### src/rtl/noc_pkg.sv
// Shared types and constants for the tree-NoC PE interfaces.
// Packet layout, most significant first: source, destination, payload.
package noc_pkg;

    localparam int ADDR_W = 3;
    localparam int DATA_W = 8;
    localparam int PKT_W  = 14;

    typedef struct packed {
        logic [ADDR_W-1:0] src;
        logic [ADDR_W-1:0] dst;
        logic [DATA_W-1:0] payload;
    } packet_t;

    typedef enum logic [1:0] {
        IDLE        = 2'd0,
        WAIT_ACK_HI = 2'd1,
        WAIT_ACK_LO = 2'd2
    } tx_state_t;

    function automatic packet_t make_packet(input logic [ADDR_W-1:0] src,
                                            input logic [ADDR_W-1:0] dst,
                                            input logic [DATA_W-1:0] payload);
        packet_t p;
        p.src     = src;
        p.dst     = dst;
        p.payload = payload;
        return p;
    endfunction

endpackage

### src/rtl/noc_tx_fifo.sv
// Synchronous packet FIFO; occupancy is tracked by an explicit count so that
// full/empty never depend on pointer comparison.
module noc_tx_fifo
    import noc_pkg::*;
#(
    parameter int DEPTH = 4
) (
    input  logic                   clk,
    input  logic                   rst_n,
    input  logic                   push,
    input  logic                   pop,
    input  packet_t                wdata,
    output packet_t                rdata,
    output logic [$clog2(DEPTH):0] count,
    output logic                   full,
    output logic                   empty
);

    localparam int PTR_W = $clog2(DEPTH);
    localparam logic [PTR_W:0] DEPTH_C = (PTR_W + 1)'(DEPTH);

    packet_t          mem_q [DEPTH];
    logic [PTR_W-1:0] wr_ptr_q;
    logic [PTR_W-1:0] rd_ptr_q;
    logic [PTR_W:0]   count_q;
    logic             push_s;
    logic             pop_s;

    assign push_s = push && !full;
    assign pop_s  = pop && !empty;
    assign full   = (count_q == DEPTH_C);
    assign empty  = (count_q == '0);
    assign count  = count_q;
    assign rdata  = mem_q[rd_ptr_q];

    // Storage array, written only on an accepted push
    always_ff @(posedge clk) begin
        if (push_s) begin
            mem_q[wr_ptr_q] <= wdata;
        end
    end

    // Pointers wrap naturally because DEPTH is a power of two
    always_ff @(posedge clk or negedge rst_n) begin
        if (!rst_n) begin
            wr_ptr_q <= '0;
            rd_ptr_q <= '0;
            count_q  <= '0;
        end else begin
            if (push_s) begin
                wr_ptr_q <= wr_ptr_q + 1'b1;
            end
            if (pop_s) begin
                rd_ptr_q <= rd_ptr_q + 1'b1;
            end
            case ({push_s, pop_s})
                2'b10:   count_q <= count_q + 1'b1;
                2'b01:   count_q <= count_q - 1'b1;
                default: count_q <= count_q;
            endcase
        end
    end

endmodule

### src/rtl/noc_tx_interface.sv
// PE-to-router transmit interface: buffers PE requests and launches each
// packet as a 4-phase bundled-data transfer with data held until ack falls.
module noc_tx_interface
    import noc_pkg::*;
#(
    parameter logic [ADDR_W-1:0] NODE_ADDR    = 3'b000,
    parameter int                DEPTH        = 4,
    parameter int                WIDTH_packet = 14
) (
    input  logic                    clk,
    input  logic                    rst_n,
    input  logic                    pe_valid,
    output logic                    pe_ready,
    input  logic [ADDR_W-1:0]       pe_dest,
    input  logic [DATA_W-1:0]       pe_data,
    output logic                    out_req,
    output logic [WIDTH_packet-1:0] out_data,
    input  logic                    out_ack,
    output logic [$clog2(DEPTH):0]  fifo_count,
    output logic [7:0]              drop_cnt
);

    logic                    accept_s;
    logic                    self_addr_s;
    logic                    fifo_push_s;
    logic                    fifo_pop_s;
    logic                    fifo_full_s;
    logic                    fifo_empty_s;
    packet_t                 fifo_wdata_s;
    packet_t                 fifo_rdata_s;
    logic                    ack_meta_q;
    logic                    ack_sync_q;
    tx_state_t               state_q;
    tx_state_t               state_d;
    logic                    out_req_q;
    logic                    out_req_d;
    logic [WIDTH_packet-1:0] out_data_q;
    logic [WIDTH_packet-1:0] out_data_d;
    logic [7:0]              drop_cnt_q;

    assign pe_ready     = !fifo_full_s;
    assign accept_s     = pe_valid && pe_ready;
    assign self_addr_s  = (pe_dest == NODE_ADDR);
    assign fifo_push_s  = accept_s && !self_addr_s;
    assign fifo_wdata_s = make_packet(NODE_ADDR, pe_dest, pe_data);
    assign out_req      = out_req_q;
    assign out_data     = out_data_q;
    assign drop_cnt     = drop_cnt_q;

    noc_tx_fifo #(.DEPTH(DEPTH)) u_fifo (
        .clk   (clk),
        .rst_n (rst_n),
        .push  (fifo_push_s),
        .pop   (fifo_pop_s),
        .wdata (fifo_wdata_s),
        .rdata (fifo_rdata_s),
        .count (fifo_count),
        .full  (fifo_full_s),
        .empty (fifo_empty_s)
    );

    // Two-flop synchronizer for the router's asynchronous acknowledge
    always_ff @(posedge clk or negedge rst_n) begin
        if (!rst_n) begin
            ack_meta_q <= 1'b0;
            ack_sync_q <= 1'b0;
        end else begin
            ack_meta_q <= out_ack;
            ack_sync_q <= ack_meta_q;
        end
    end

    // State and output registers
    always_ff @(posedge clk or negedge rst_n) begin
        if (!rst_n) begin
            state_q    <= IDLE;
            out_req_q  <= 1'b0;
            out_data_q <= '0;
        end else begin
            state_q    <= state_d;
            out_req_q  <= out_req_d;
            out_data_q <= out_data_d;
        end
    end

    // Next-state logic; IDLE also waits for ack low so a reset mid-handshake is safe
    always_comb begin
        state_d = state_q;
        case (state_q)
            IDLE: begin
                if (!fifo_empty_s && !ack_sync_q) state_d = WAIT_ACK_HI;
                else                              state_d = IDLE;
            end
            WAIT_ACK_HI: begin
                if (ack_sync_q) state_d = WAIT_ACK_LO;
                else            state_d = WAIT_ACK_HI;
            end
            WAIT_ACK_LO: begin
                if (!ack_sync_q) state_d = IDLE;
                else             state_d = WAIT_ACK_LO;
            end
            default: state_d = IDLE;
        endcase
    end

    // Output logic: out_data is loaded only at launch so it stays stable all handshake
    always_comb begin
        fifo_pop_s = 1'b0;
        out_req_d  = out_req_q;
        out_data_d = out_data_q;
        case (state_q)
            IDLE: begin
                if (!fifo_empty_s && !ack_sync_q) begin
                    fifo_pop_s = 1'b1;
                    out_req_d  = 1'b1;
                    out_data_d = fifo_rdata_s;
                end else begin
                    out_req_d  = 1'b0;
                end
            end
            WAIT_ACK_HI: begin
                if (ack_sync_q) out_req_d = 1'b0;
                else            out_req_d = 1'b1;
            end
            WAIT_ACK_LO: begin
                out_req_d = 1'b0;
            end
            default: begin
                out_req_d = 1'b0;
            end
        endcase
    end

    // Saturating count of self-addressed requests that were consumed and discarded
    always_ff @(posedge clk or negedge rst_n) begin
        if (!rst_n) begin
            drop_cnt_q <= 8'd0;
        end else if (accept_s && self_addr_s && (drop_cnt_q != 8'hFF)) begin
            drop_cnt_q <= drop_cnt_q + 8'd1;
        end
    end

endmodule

### config.mk
export PLATFORM = asap7
export DESIGN_NAME = noc_tx_interface
export DESIGN_NICKNAME = d
export VERILOG_FILES = /design/src/rtl/noc_pkg.sv /design/src/rtl/noc_tx_fifo.sv /design/src/rtl/noc_tx_interface.sv
export SDC_FILE = /design/constraint.sdc
export NUM_CORES = 1
export LEC_CHECK = 0
export BUFFER_PORTS_ARGS = -buffer_cell BUFx2_ASAP7_75t_R
export CAP_MARGIN = 10
export CORE_MARGIN = 1
export CORE_UTILIZATION = 60
export CORNER = TC
export DETAILED_ROUTE_END_ITERATION = 10
export PLACE_DENSITY = 0.81
export SLEW_MARGIN = 10
export SYNTH_ARGS = -nofsm -noshare
export SYNTH_HDL_FRONTEND = slang
export SYNTH_HIERARCHICAL = 1
export SYNTH_MINIMUM_KEEP_SIZE = 0
export SYNTH_SLANG_ARGS = --single-unit
### constraint.sdc
# times in ps, capacitances in fF
create_clock -name clk -period 430 [get_ports clk]
set_clock_uncertainty 5 [all_clocks]
set_input_delay 86 -clock clk [delete_from_list [all_inputs] [get_ports clk]]
set_output_delay 86 -clock clk [all_outputs]
set_load 10 [all_outputs]
==> metrics, run 1 <==
status completed; Pwr Total 0.00136 W; GR Overflow Total 0; WL M2 391 um; maximum VDD drop 8.83 mV; CP Data Required Time around 480 ps; Netlist cell types 33; Final Critical Period 377 ps; slowest stage cell, crit path DFFASRHQNx1; Ports 42; CTS Root Cell BUFx2; number of synthesized register bits 89; crit-path max cell delay 92 ps; Reg2Reg Launch Point u_fifo/count[1]; critical path class flip-flop to flip-flop; worst skew pair latency 66 ps; Resized cells post-CTS 0; Non-Filler Instances about 600; most frequent CP cell INVx1; PortBufs roughly 40; Placed Instances 594; total negative setup slack 0 ps; critical path data arrival time around 430 ps; synth-to-layout area growth 9.68%; Worst setup EP type flip-flop; Final Cycle Share 0.878; Final Max Slew Viols 0; vias 3858; filler instances 563; Syn Area/Cell 0.135 um^2; Rel. slew slack 0.542; Yosys warning count 33; WL M3 ~430 um; clk sinks 89; flop2flop setup slack 53 ps; worst-case hold path end point ack_meta_q; Post-synth top cells NAND2x1, INVx1, DFFHQNx1; Post-synth top flop DFFHQNx1; worst reg2reg path depth 8; worst-case clock buffer depth 2; Die H about 12 um; pwr/cell area 20100 mW/mm^2; Hold Violations, Final 0; pin slew with the least headroom to its limit ~150 ps; largest net degree at the start of global routing 34; Max Freq ~2600 MHz; final setup violation count 0; register area share after synthesis 0.467; worst hold path depth 2; nets@finish around 550; GP Congestion 0.529; vias in the first global route ~3.5k; first-pass GRT wire length 1.56 mm; Antenna diodes 0; # rows 37; Iteration-0 DRC Markers 58; crit path max fanout 29; HP Class input pin to flip-flop; crit path cell chain AND2x4 -> AND2x2 -> INVx1 -> AND3x1 -> INVx1 -> AO211x2 -> NAND2x1 -> OA21x2; RSZ-0062 raised after global routing false; Clk pin slew, worst setup/hold paths around 40 ps; CTS tree built; fraction of registers with async set/reset 0.371; Chip Width 12.1 um; Max-cap violations 0; largest area contributor in the synthesized netlist DFFHQNx1; worst hold slack 24.1 ps; initial core utilization 0.612; share of cells above drive strength 1 0.289; total iterations of the first detailed-routing run 3; post-route antenna net violation count 0; average wire per standard cell 1.51 um; die footprint 147 um^2; core box area between 100 and 150 um^2; top-area cell type share of the netlist area 0.264; synthesized area 61.7 um^2; Startpoint Class flip-flop; htree depth 3; Post-Syn Instances 458; hold_sp out_ack; routed wire length 921 um; count leader, synth NAND2x1; CTS buffer count 9; Total Routing Usage GR 0.0799; DR vias/cell 6.31; DRC viols 0; post-DP HPWL 655 um; static leakage approximately 48 nW; Area contributors post-synth DFFHQNx1, DFFASRHQNx1, NAND2x1; RR Endpoint u_fifo/mem_q[3][10]; M4 wire len around 73 um
[layer usage]
layer | track usage | vias to the layer above | share of wire
M1 | - | 1575 | -
M7 | 0 | - | 0
M4 | 0.0263 | 31 | 0.079
M3 | 0.154 | 177 | 0.47
M2 | 0.190 | 2075 | 0.42
M5 | 0.0236 | 0 | 0.026
M6 | 0 | 0 | 0
[cell families after synthesis]
family / share of synthesized area
AO/OA/AOI/OAI: 0.210
other: 0.00213
AND/OR/NAND/NOR: 0.207
XOR/XNOR: 0.0184
buffers and inverters: 0.0956
flip-flops: 0.467
[registers in the layout, indices dropped and copies added (netlist names)]
signal,flops
u_fifo/rd_ptr_q,2
u_fifo/mem_q,56
ack_meta_q,1
out_req,1
drop_cnt,8
out_data,14
u_fifo/count,3
u_fifo/wr_ptr_q,2
state_q,1
ack_sync_q,1
[what timing repair did]
item | CTS | global route
setup endpoints to repair | 0 | 0
hold buffers | 0 | 1
setup buffers | 0 | 0
hold endpoints to repair | 0 | 1
[worst max-delay path, delay by kind of cell, from the launching register on]
family	cells	cell delay, ps
compound gates	2	91
buf+inv	2	30
flops	1	92
simple gates	4	129
[power by group]
part	internal (W)	switching (W)	total (W)
combinational	0.000313	0.000380	0.000693
clock	0.0000528	0.0000789	0.000132
sequential	0.000440	0.0000991	0.000539
[stage by stage]
stage | setup slack, ps | utilization | area, um^2
after floorplan | 55.2 | - | 63.6
after global placement | 73.7 | 0.656 | 66.1
after detailed placement | 66.7 | 0.656 | 66.1
after CTS | 62.2 | 0.671 | 67.7
after global routing | 47.4 | 0.671 | 67.7
final | 52.6 | 0.671 | 67.7
[worst max path at each step]
stage | start | end | depth (start not counted)
6_report | u_fifo/count[1] | u_fifo/mem_q[3][10] | 8
5_1_grt | u_fifo/count[1] | u_fifo/mem_q[3][10] | 8
4_1_cts | u_fifo/count[1] | u_fifo/mem_q[2][1] | 8
3_5_place_dp | u_fifo/count[1] | u_fifo/mem_q[2][1] | 8
3_3_place_gp | u_fifo/count[1] | u_fifo/mem_q[3][0] | 8
2_1_floorplan | u_fifo/count[1] | u_fifo/mem_q[2][10] | 10
[area by class of cell]
class | count | area (um^2) | area share
Inverter | 63 | 2.80 | 0.0413
Clock buffer | 15 | 1.40 | 0.0207
Timing Repair Buffer | 48 | 3.59 | 0.0530
Tie cell | 45 | 1.97 | 0.0291
Tap cell | 74 | 2.16 | 0.0319
Sequential cell | 89 | 28.8 | 0.426
Multi-Input combinational cell | 276 | 26.9 | 0.397
Clock inverter | 1 | 0.102 | 0.00151
[layout by cell type (no fill, tap or decap), drive strengths merged, types with 15 or more instances in the layout]
master / synthesis / final
AND3: 15 / 15
AO21: 57 / 57
BUF: 27 / 63
DFFASRHQN: 33 / 33
DFFHQN: 56 / 56
INV: 63 / 64
NAND2: 66 / 66
NOR2: 30 / 30
OA21: 46 / 46
OA211: 17 / 17
TIEHI: 2 / 33
Power figures use the tool's default switching activity.
==> inputs of run 2 (changes only) <==
--- a/config.mk
+++ b/config.mk
@@ -8,10 +8,11 @@
 export BUFFER_PORTS_ARGS = -buffer_cell BUFx2_ASAP7_75t_R
 export CAP_MARGIN = 10
 export CORE_MARGIN = 1
-export CORE_UTILIZATION = 60
+export CORE_UTILIZATION = 62
 export CORNER = TC
+export CTS_BUF_LIST = BUFx8_ASAP7_75t_R
 export DETAILED_ROUTE_END_ITERATION = 10
-export PLACE_DENSITY = 0.81
+export PLACE_DENSITY = 0.83
 export SLEW_MARGIN = 10
 export SYNTH_ARGS = -nofsm -noshare
 export SYNTH_HDL_FRONTEND = slang
==> run 2 against run 1 <==
  * Register-to-register slack improved by 5 ps
  * Setup slack improved by 5.3 ps
  * Count of clock-buffer cells in the layout decreased by 6
  * Sequential power is essentially flat
  * Via count shrank 1.3%
  * Clock power grew 27%
  * Sequential cell count is the same
  * Global-route usage rose by 0.45 points
==> metrics, run 2 (synthesized netlist as in run 1, its figures left out) <==
Chip Width ~12 um; Pwr Total 0.00140 W; DR vias/cell 6.27; worst skew pair latency between 50 and 60 ps; WL M2 399 um; post-CTS setup buffers 0; Antenna diodes 0; total negative setup slack 0 ps; RSZ-0062 raised after global routing false; worst-case hold path end point ack_meta_q; flop2flop setup slack approximately 58 ps; # rows 36; core box area 96.6 um^2; post-DP HPWL approximately 650 um; Die H 12.0 um; worst reg2reg path depth 8; DRC viols 0; Ports 42; status completed; most frequent CP cell NAND2x1; crit path max fanout 28; Worst setup EP type flip-flop; hold_buf cts 0; RR Endpoint u_fifo/mem_q[2][10]; static leakage 49.2 nW; largest net degree at the start of global routing 55; final setup violation count 0; Startpoint Class flip-flop; most common cell after layout, fill and taps aside NAND2x1; post-route antenna net violation count 0; PortBufs 41; register name with the most flops u_fifo/mem_q; share of cells above drive strength 1 0.286; Max Freq 2690 MHz; most frequent cells in the layout NAND2x1, INVx1, DFFHQNx1; Hold Violations, Final 0; Rel. slew slack 0.537; filler instances 489; die footprint 143 um^2; pin slew with the least headroom to its limit between 100 and 150 ps; htree depth 3; critical path data arrival time just over 400 ps; HP Class input pin to flip-flop; Clk pin slew, worst setup/hold paths 18 ps; synth-to-layout area growth 10.4%; pwr/cell area 20600 mW/mm^2; worst-case clock buffer depth 2; CTS buffer count 9; crit-path max cell delay between 80 and 90 ps; Max-cap violations 0; max reg flops 56; worst hold path depth 1; average wire per standard cell 1.57 um; M4 wire len 72 um; hold_sp out_ack; routed wire length 956 um; vias in the first global route roughly 3.6k; critical path class flip-flop to flip-flop; maximum VDD drop about 8.6 mV; Final Max Slew Viols 0; Iteration-0 DRC Markers about 120; Resized cells post-CTS 0; CTS tree built; GP Congestion 0.521; nets@finish 545; Total Routing Usage GR 0.0844; vias 3808; CP Data Required Time 466 ps; clk sinks 89; CTS Root Cell BUFx8; Final Critical Period roughly 370 ps; crit path cell chain AND2x4 -> AND2x2 -> INVx1 -> AND3x1 -> NAND2x1 -> AO211x2 -> NAND2x1 -> OA21x2; WL M3 461 um; Reg2Reg Launch Point u_fifo/count[1]; GR Overflow Total 0; initial core utilization 0.639; first-pass GRT wire length 1.63 mm; slowest stage cell, crit path DFFASRHQNx1; Final Cycle Share 0.865; total iterations of the first detailed-routing run 4
[run 2: changes by cell type in the layout (fill, tap and decap cells not counted), sizes merged]
cell,delta
INV,+6
BUF,-8
[run 2: worst max-delay path by stage]
stage / endpoint / from / cells past startpoint / slack [ps]
after floorplan: u_fifo/mem_q[2][10] / u_fifo/count[1] / 10 / 55
after global placement: u_fifo/mem_q[3][9] / u_fifo/count[1] / 8 / 73
after detailed placement: u_fifo/mem_q[3][9] / u_fifo/count[1] / 8 / 67
after CTS: u_fifo/mem_q[3][9] / u_fifo/count[1] / 8 / 65
after global routing: u_fifo/mem_q[2][4] / u_fifo/count[1] / 8 / 48
final: u_fifo/mem_q[2][10] / u_fifo/count[1] / 8 / 58
[run 2: layout make-up]
| type | instances | area (um^2) | share of cell area |
|---|---|---|---|
| clock buffers | 9 | 1.57 | 0.0231 |
| well taps | 72 | 2.10 | 0.0308 |
| repair buffers | 46 | 3.48 | 0.0511 |
| clock inverters | 7 | 0.554 | 0.00812 |
| inverters | 63 | 2.80 | 0.0411 |
| flip-flops and latches | 89 | 28.8 | 0.423 |
| multi-input cells | 276 | 26.9 | 0.394 |
| tie cells | 45 | 1.97 | 0.0289 |
[run 2: critical path: cells and delay by family (launching register included)]
| family | cells | cell delay (ps) |
|---|---|---|
| AND/OR/NAND/NOR | 5 | 148 |
| AO/OA/AOI/OAI | 2 | 89 |
| flip-flops | 1 | 86 |
| buffers and inverters | 1 | 13 |
[run 2: where the power goes]
group	switching [W]	internal (W)	leakage, nW
logic	0.000384	0.000312	27.9
registers	0.0000978	0.000443	18.6
clock network	0.0000886	0.0000783	2.76
total	0.000570	0.000834	49.2
[run 2: through the flow]
stage / hold slack, ps / cells / worst slack (ps) / instance area [um^2] / util
2_1_floorplan: 41.6 / 500 / 55.2 / 63.6 / -
3_3_place_gp: 42.4 / 591 / 72.9 / 66.1 / 0.684
3_5_place_dp: 43.6 / 591 / 66.7 / 66.1 / 0.684
4_1_cts: 26.8 / 607 / 65.2 / 68.2 / 0.706
5_1_grt: 25.0 / 607 / 48.1 / 68.2 / 0.706
6_report: 27.4 / 607 / 57.9 / 68.2 / 0.706
[run 2: per-layer routing]
metal	up-vias	GRT usage	share of wire
M6	0	0	0
M3	185	0.167	0.48
M2	2025	0.201	0.42
M1	1570	-	-
M4	28	0.0201	0.075
M7	-	0	0
M5	0	0.0244	0.024
==> inputs of run 3 (changes only) <==
--- a/config.mk
+++ b/config.mk
@@ -12,7 +12,7 @@
 export CORNER = TC
 export CTS_BUF_LIST = BUFx8_ASAP7_75t_R
 export DETAILED_ROUTE_END_ITERATION = 10
-export PLACE_DENSITY = 0.83
+export PLACE_DENSITY = 0.84
 export SLEW_MARGIN = 10
 export SYNTH_ARGS = -nofsm -noshare
 export SYNTH_HDL_FRONTEND = slang
==> run 3 against run 2 <==
  * Total power grew 0.31%
  * Utilization rose by 0.12 points
  * Combinational power is 0.9% higher
  * Global-route usage is essentially flat
  * Count of clock-buffer cells in the layout did not move
  * Non-clock buffer count rose by 1
  * Final cell count increased by 0.16%
  * Setup slack improved by 8.7 ps
  * Critical path depth unchanged
  * Largest cell class unchanged
  * Via count rose by 1.6%
  * Sequential power down 0.7%
==> metrics, run 3 (synthesized netlist as in run 1, its figures left out) <==
status completed; final core utilization 0.707; critical path class flip-flop to flip-flop; Die H 12.0 um; total iterations of the first detailed-routing run 4; HP Class input pin to flip-flop; final setup violation count 0; Resized cells post-CTS 0; vias between 3k and 4k; initial core utilization 0.639; DR vias/cell 6.37; post-CTS setup buffers 0; nets@finish between 500 and 600; max reg flops 56; CTS tree built; Rel. slew slack 0.524; die footprint 143 um^2; routed wire length approximately 960 um; Final Cycle Share 0.845; WL M2 404 um; Max Freq 2750 MHz; Hold Violations, Final 0; vias in the first global route 3692; flop2flop setup slack ~67 ps; fin area just under 70 um^2; share of cells above drive strength 1 0.285; GP Congestion 0.529; largest net degree at the start of global routing 34; GR Overflow Total 0; Startpoint Class flip-flop; worst skew pair latency 55 ps; synth-to-layout area growth 10.6%; hold_buf cts 0; most common cell after layout, fill and taps aside NAND2x1; DRC viols 0; # rows 36; worst-case clock buffer depth 2; Final Critical Period 363 ps; static leakage 49.4 nW; core box area 96.6 um^2; dpl cell area 66.1 um^2; total negative setup slack 0 ps; Iteration-0 DRC Markers roughly 100; Clk pin slew, worst setup/hold paths 20 ps; pin slew with the least headroom to its limit 152 ps; first-pass GRT wire length 1.64 mm; maximum VDD drop 7.18 mV; Antenna diodes 0; average wire per standard cell 1.57 um; CTS buffer count 9; Worst setup EP type flip-flop; most frequent cells in the layout NAND2x1, INVx1, DFFHQNx1; PortBufs 41; pwr/cell area 20600 mW/mm^2; Total Routing Usage GR 0.0845; register name with the most flops u_fifo/mem_q; RSZ-0062 raised after global routing false; Chip Width 12.0 um; WL M3 457 um; CTS Root Cell BUFx8; CP Data Required Time 467 ps; post-route antenna net violation count 0; htree depth 3; Final Max Slew Viols 0; Max-cap violations 0; critical path data arrival time 400 ps; Ports 42; clk sinks 89; post-DP HPWL 675 um; filler instances 497; M4 wire len ~70 um; crit path max fanout 29
==> run 3: changes by cell type in the layout (fill, tap and decap cells not counted), sizes merged <==
cell / before / now
BUF: 55 / 56
==> run 3: routing by layer <==
metal / global-route usage / up-vias / share of wire
M1: - / 1572 / -
M2: 0.206 / 2064 / 0.42
M3: 0.163 / 210 / 0.48
M4: 0.0195 / 24 / 0.073
M5: 0.0258 / 0 / 0.024
M6: 0 / 0 / 0
M7: 0 / - / 0
==> run 3: final cells by class <==
class	instances	area [um^2]	share of cell area
Clock inverter	7	0.583	0.00854
Timing Repair Buffer	47	3.57	0.0523
Clock buffer	9	1.57	0.0231
Sequential cell	89	28.8	0.422
Tap cell	72	2.10	0.0307
Tie cell	45	1.97	0.0288
Inverter	63	2.80	0.0410
Multi-Input combinational cell	276	26.9	0.393
==> run 3: worst paths after layout <==
check | start | end | depth (start not counted)
setup / recovery | u_fifo/count[1] | u_fifo/mem_q[3][2] | 8
hold / removal | out_ack | ack_meta_q | 1
setup reg to reg | u_fifo/count[1] | u_fifo/mem_q[3][2] | 8
hold reg to reg | ack_meta_q | ack_sync_q | 1
max in group asynchronous | rst_n | u_fifo/wr_ptr_q[0] | 1
min in group asynchronous | rst_n | out_data[0] | 1
==> run 3: power breakdown <==
group / total (W) / internal (W) / switching [W]
Clock: 0.000169 / 0.0000790 / 0.0000899
Combinational: 0.000702 / 0.000314 / 0.000389
Sequential: 0.000537 / 0.000443 / 0.0000941
Total: 0.00141 / 0.000835 / 0.000573
==> run 3: stage by stage <==
| stage | setup WS (ps) | std cells | hold slack [ps] | total power, W |
|---|---|---|---|---|
| global route | 51.7 | 608 | 23.5 | 0.00146 |
| detailed placement | 68.8 | 592 | 42.9 | 0.00125 |
| floorplan | 55.2 | 500 | 41.6 | 0.00119 |
| CTS | 68.7 | 608 | 25.5 | 0.00141 |
| finish | 66.6 | 608 | 25.1 | 0.00141 |
| global placement | 71.8 | 592 | 42.1 | 0.00124 |
==> run 3: worst max-delay path, cell delays in order (launching register included) <==
cell         delay, ps
DFFASRHQNx1         87
AND2x4              37
AND2x2              24
INVx1               12
AND3x1              37
INVx1               18
AO211x2             70
NAND2x1             28
OA21x2              25
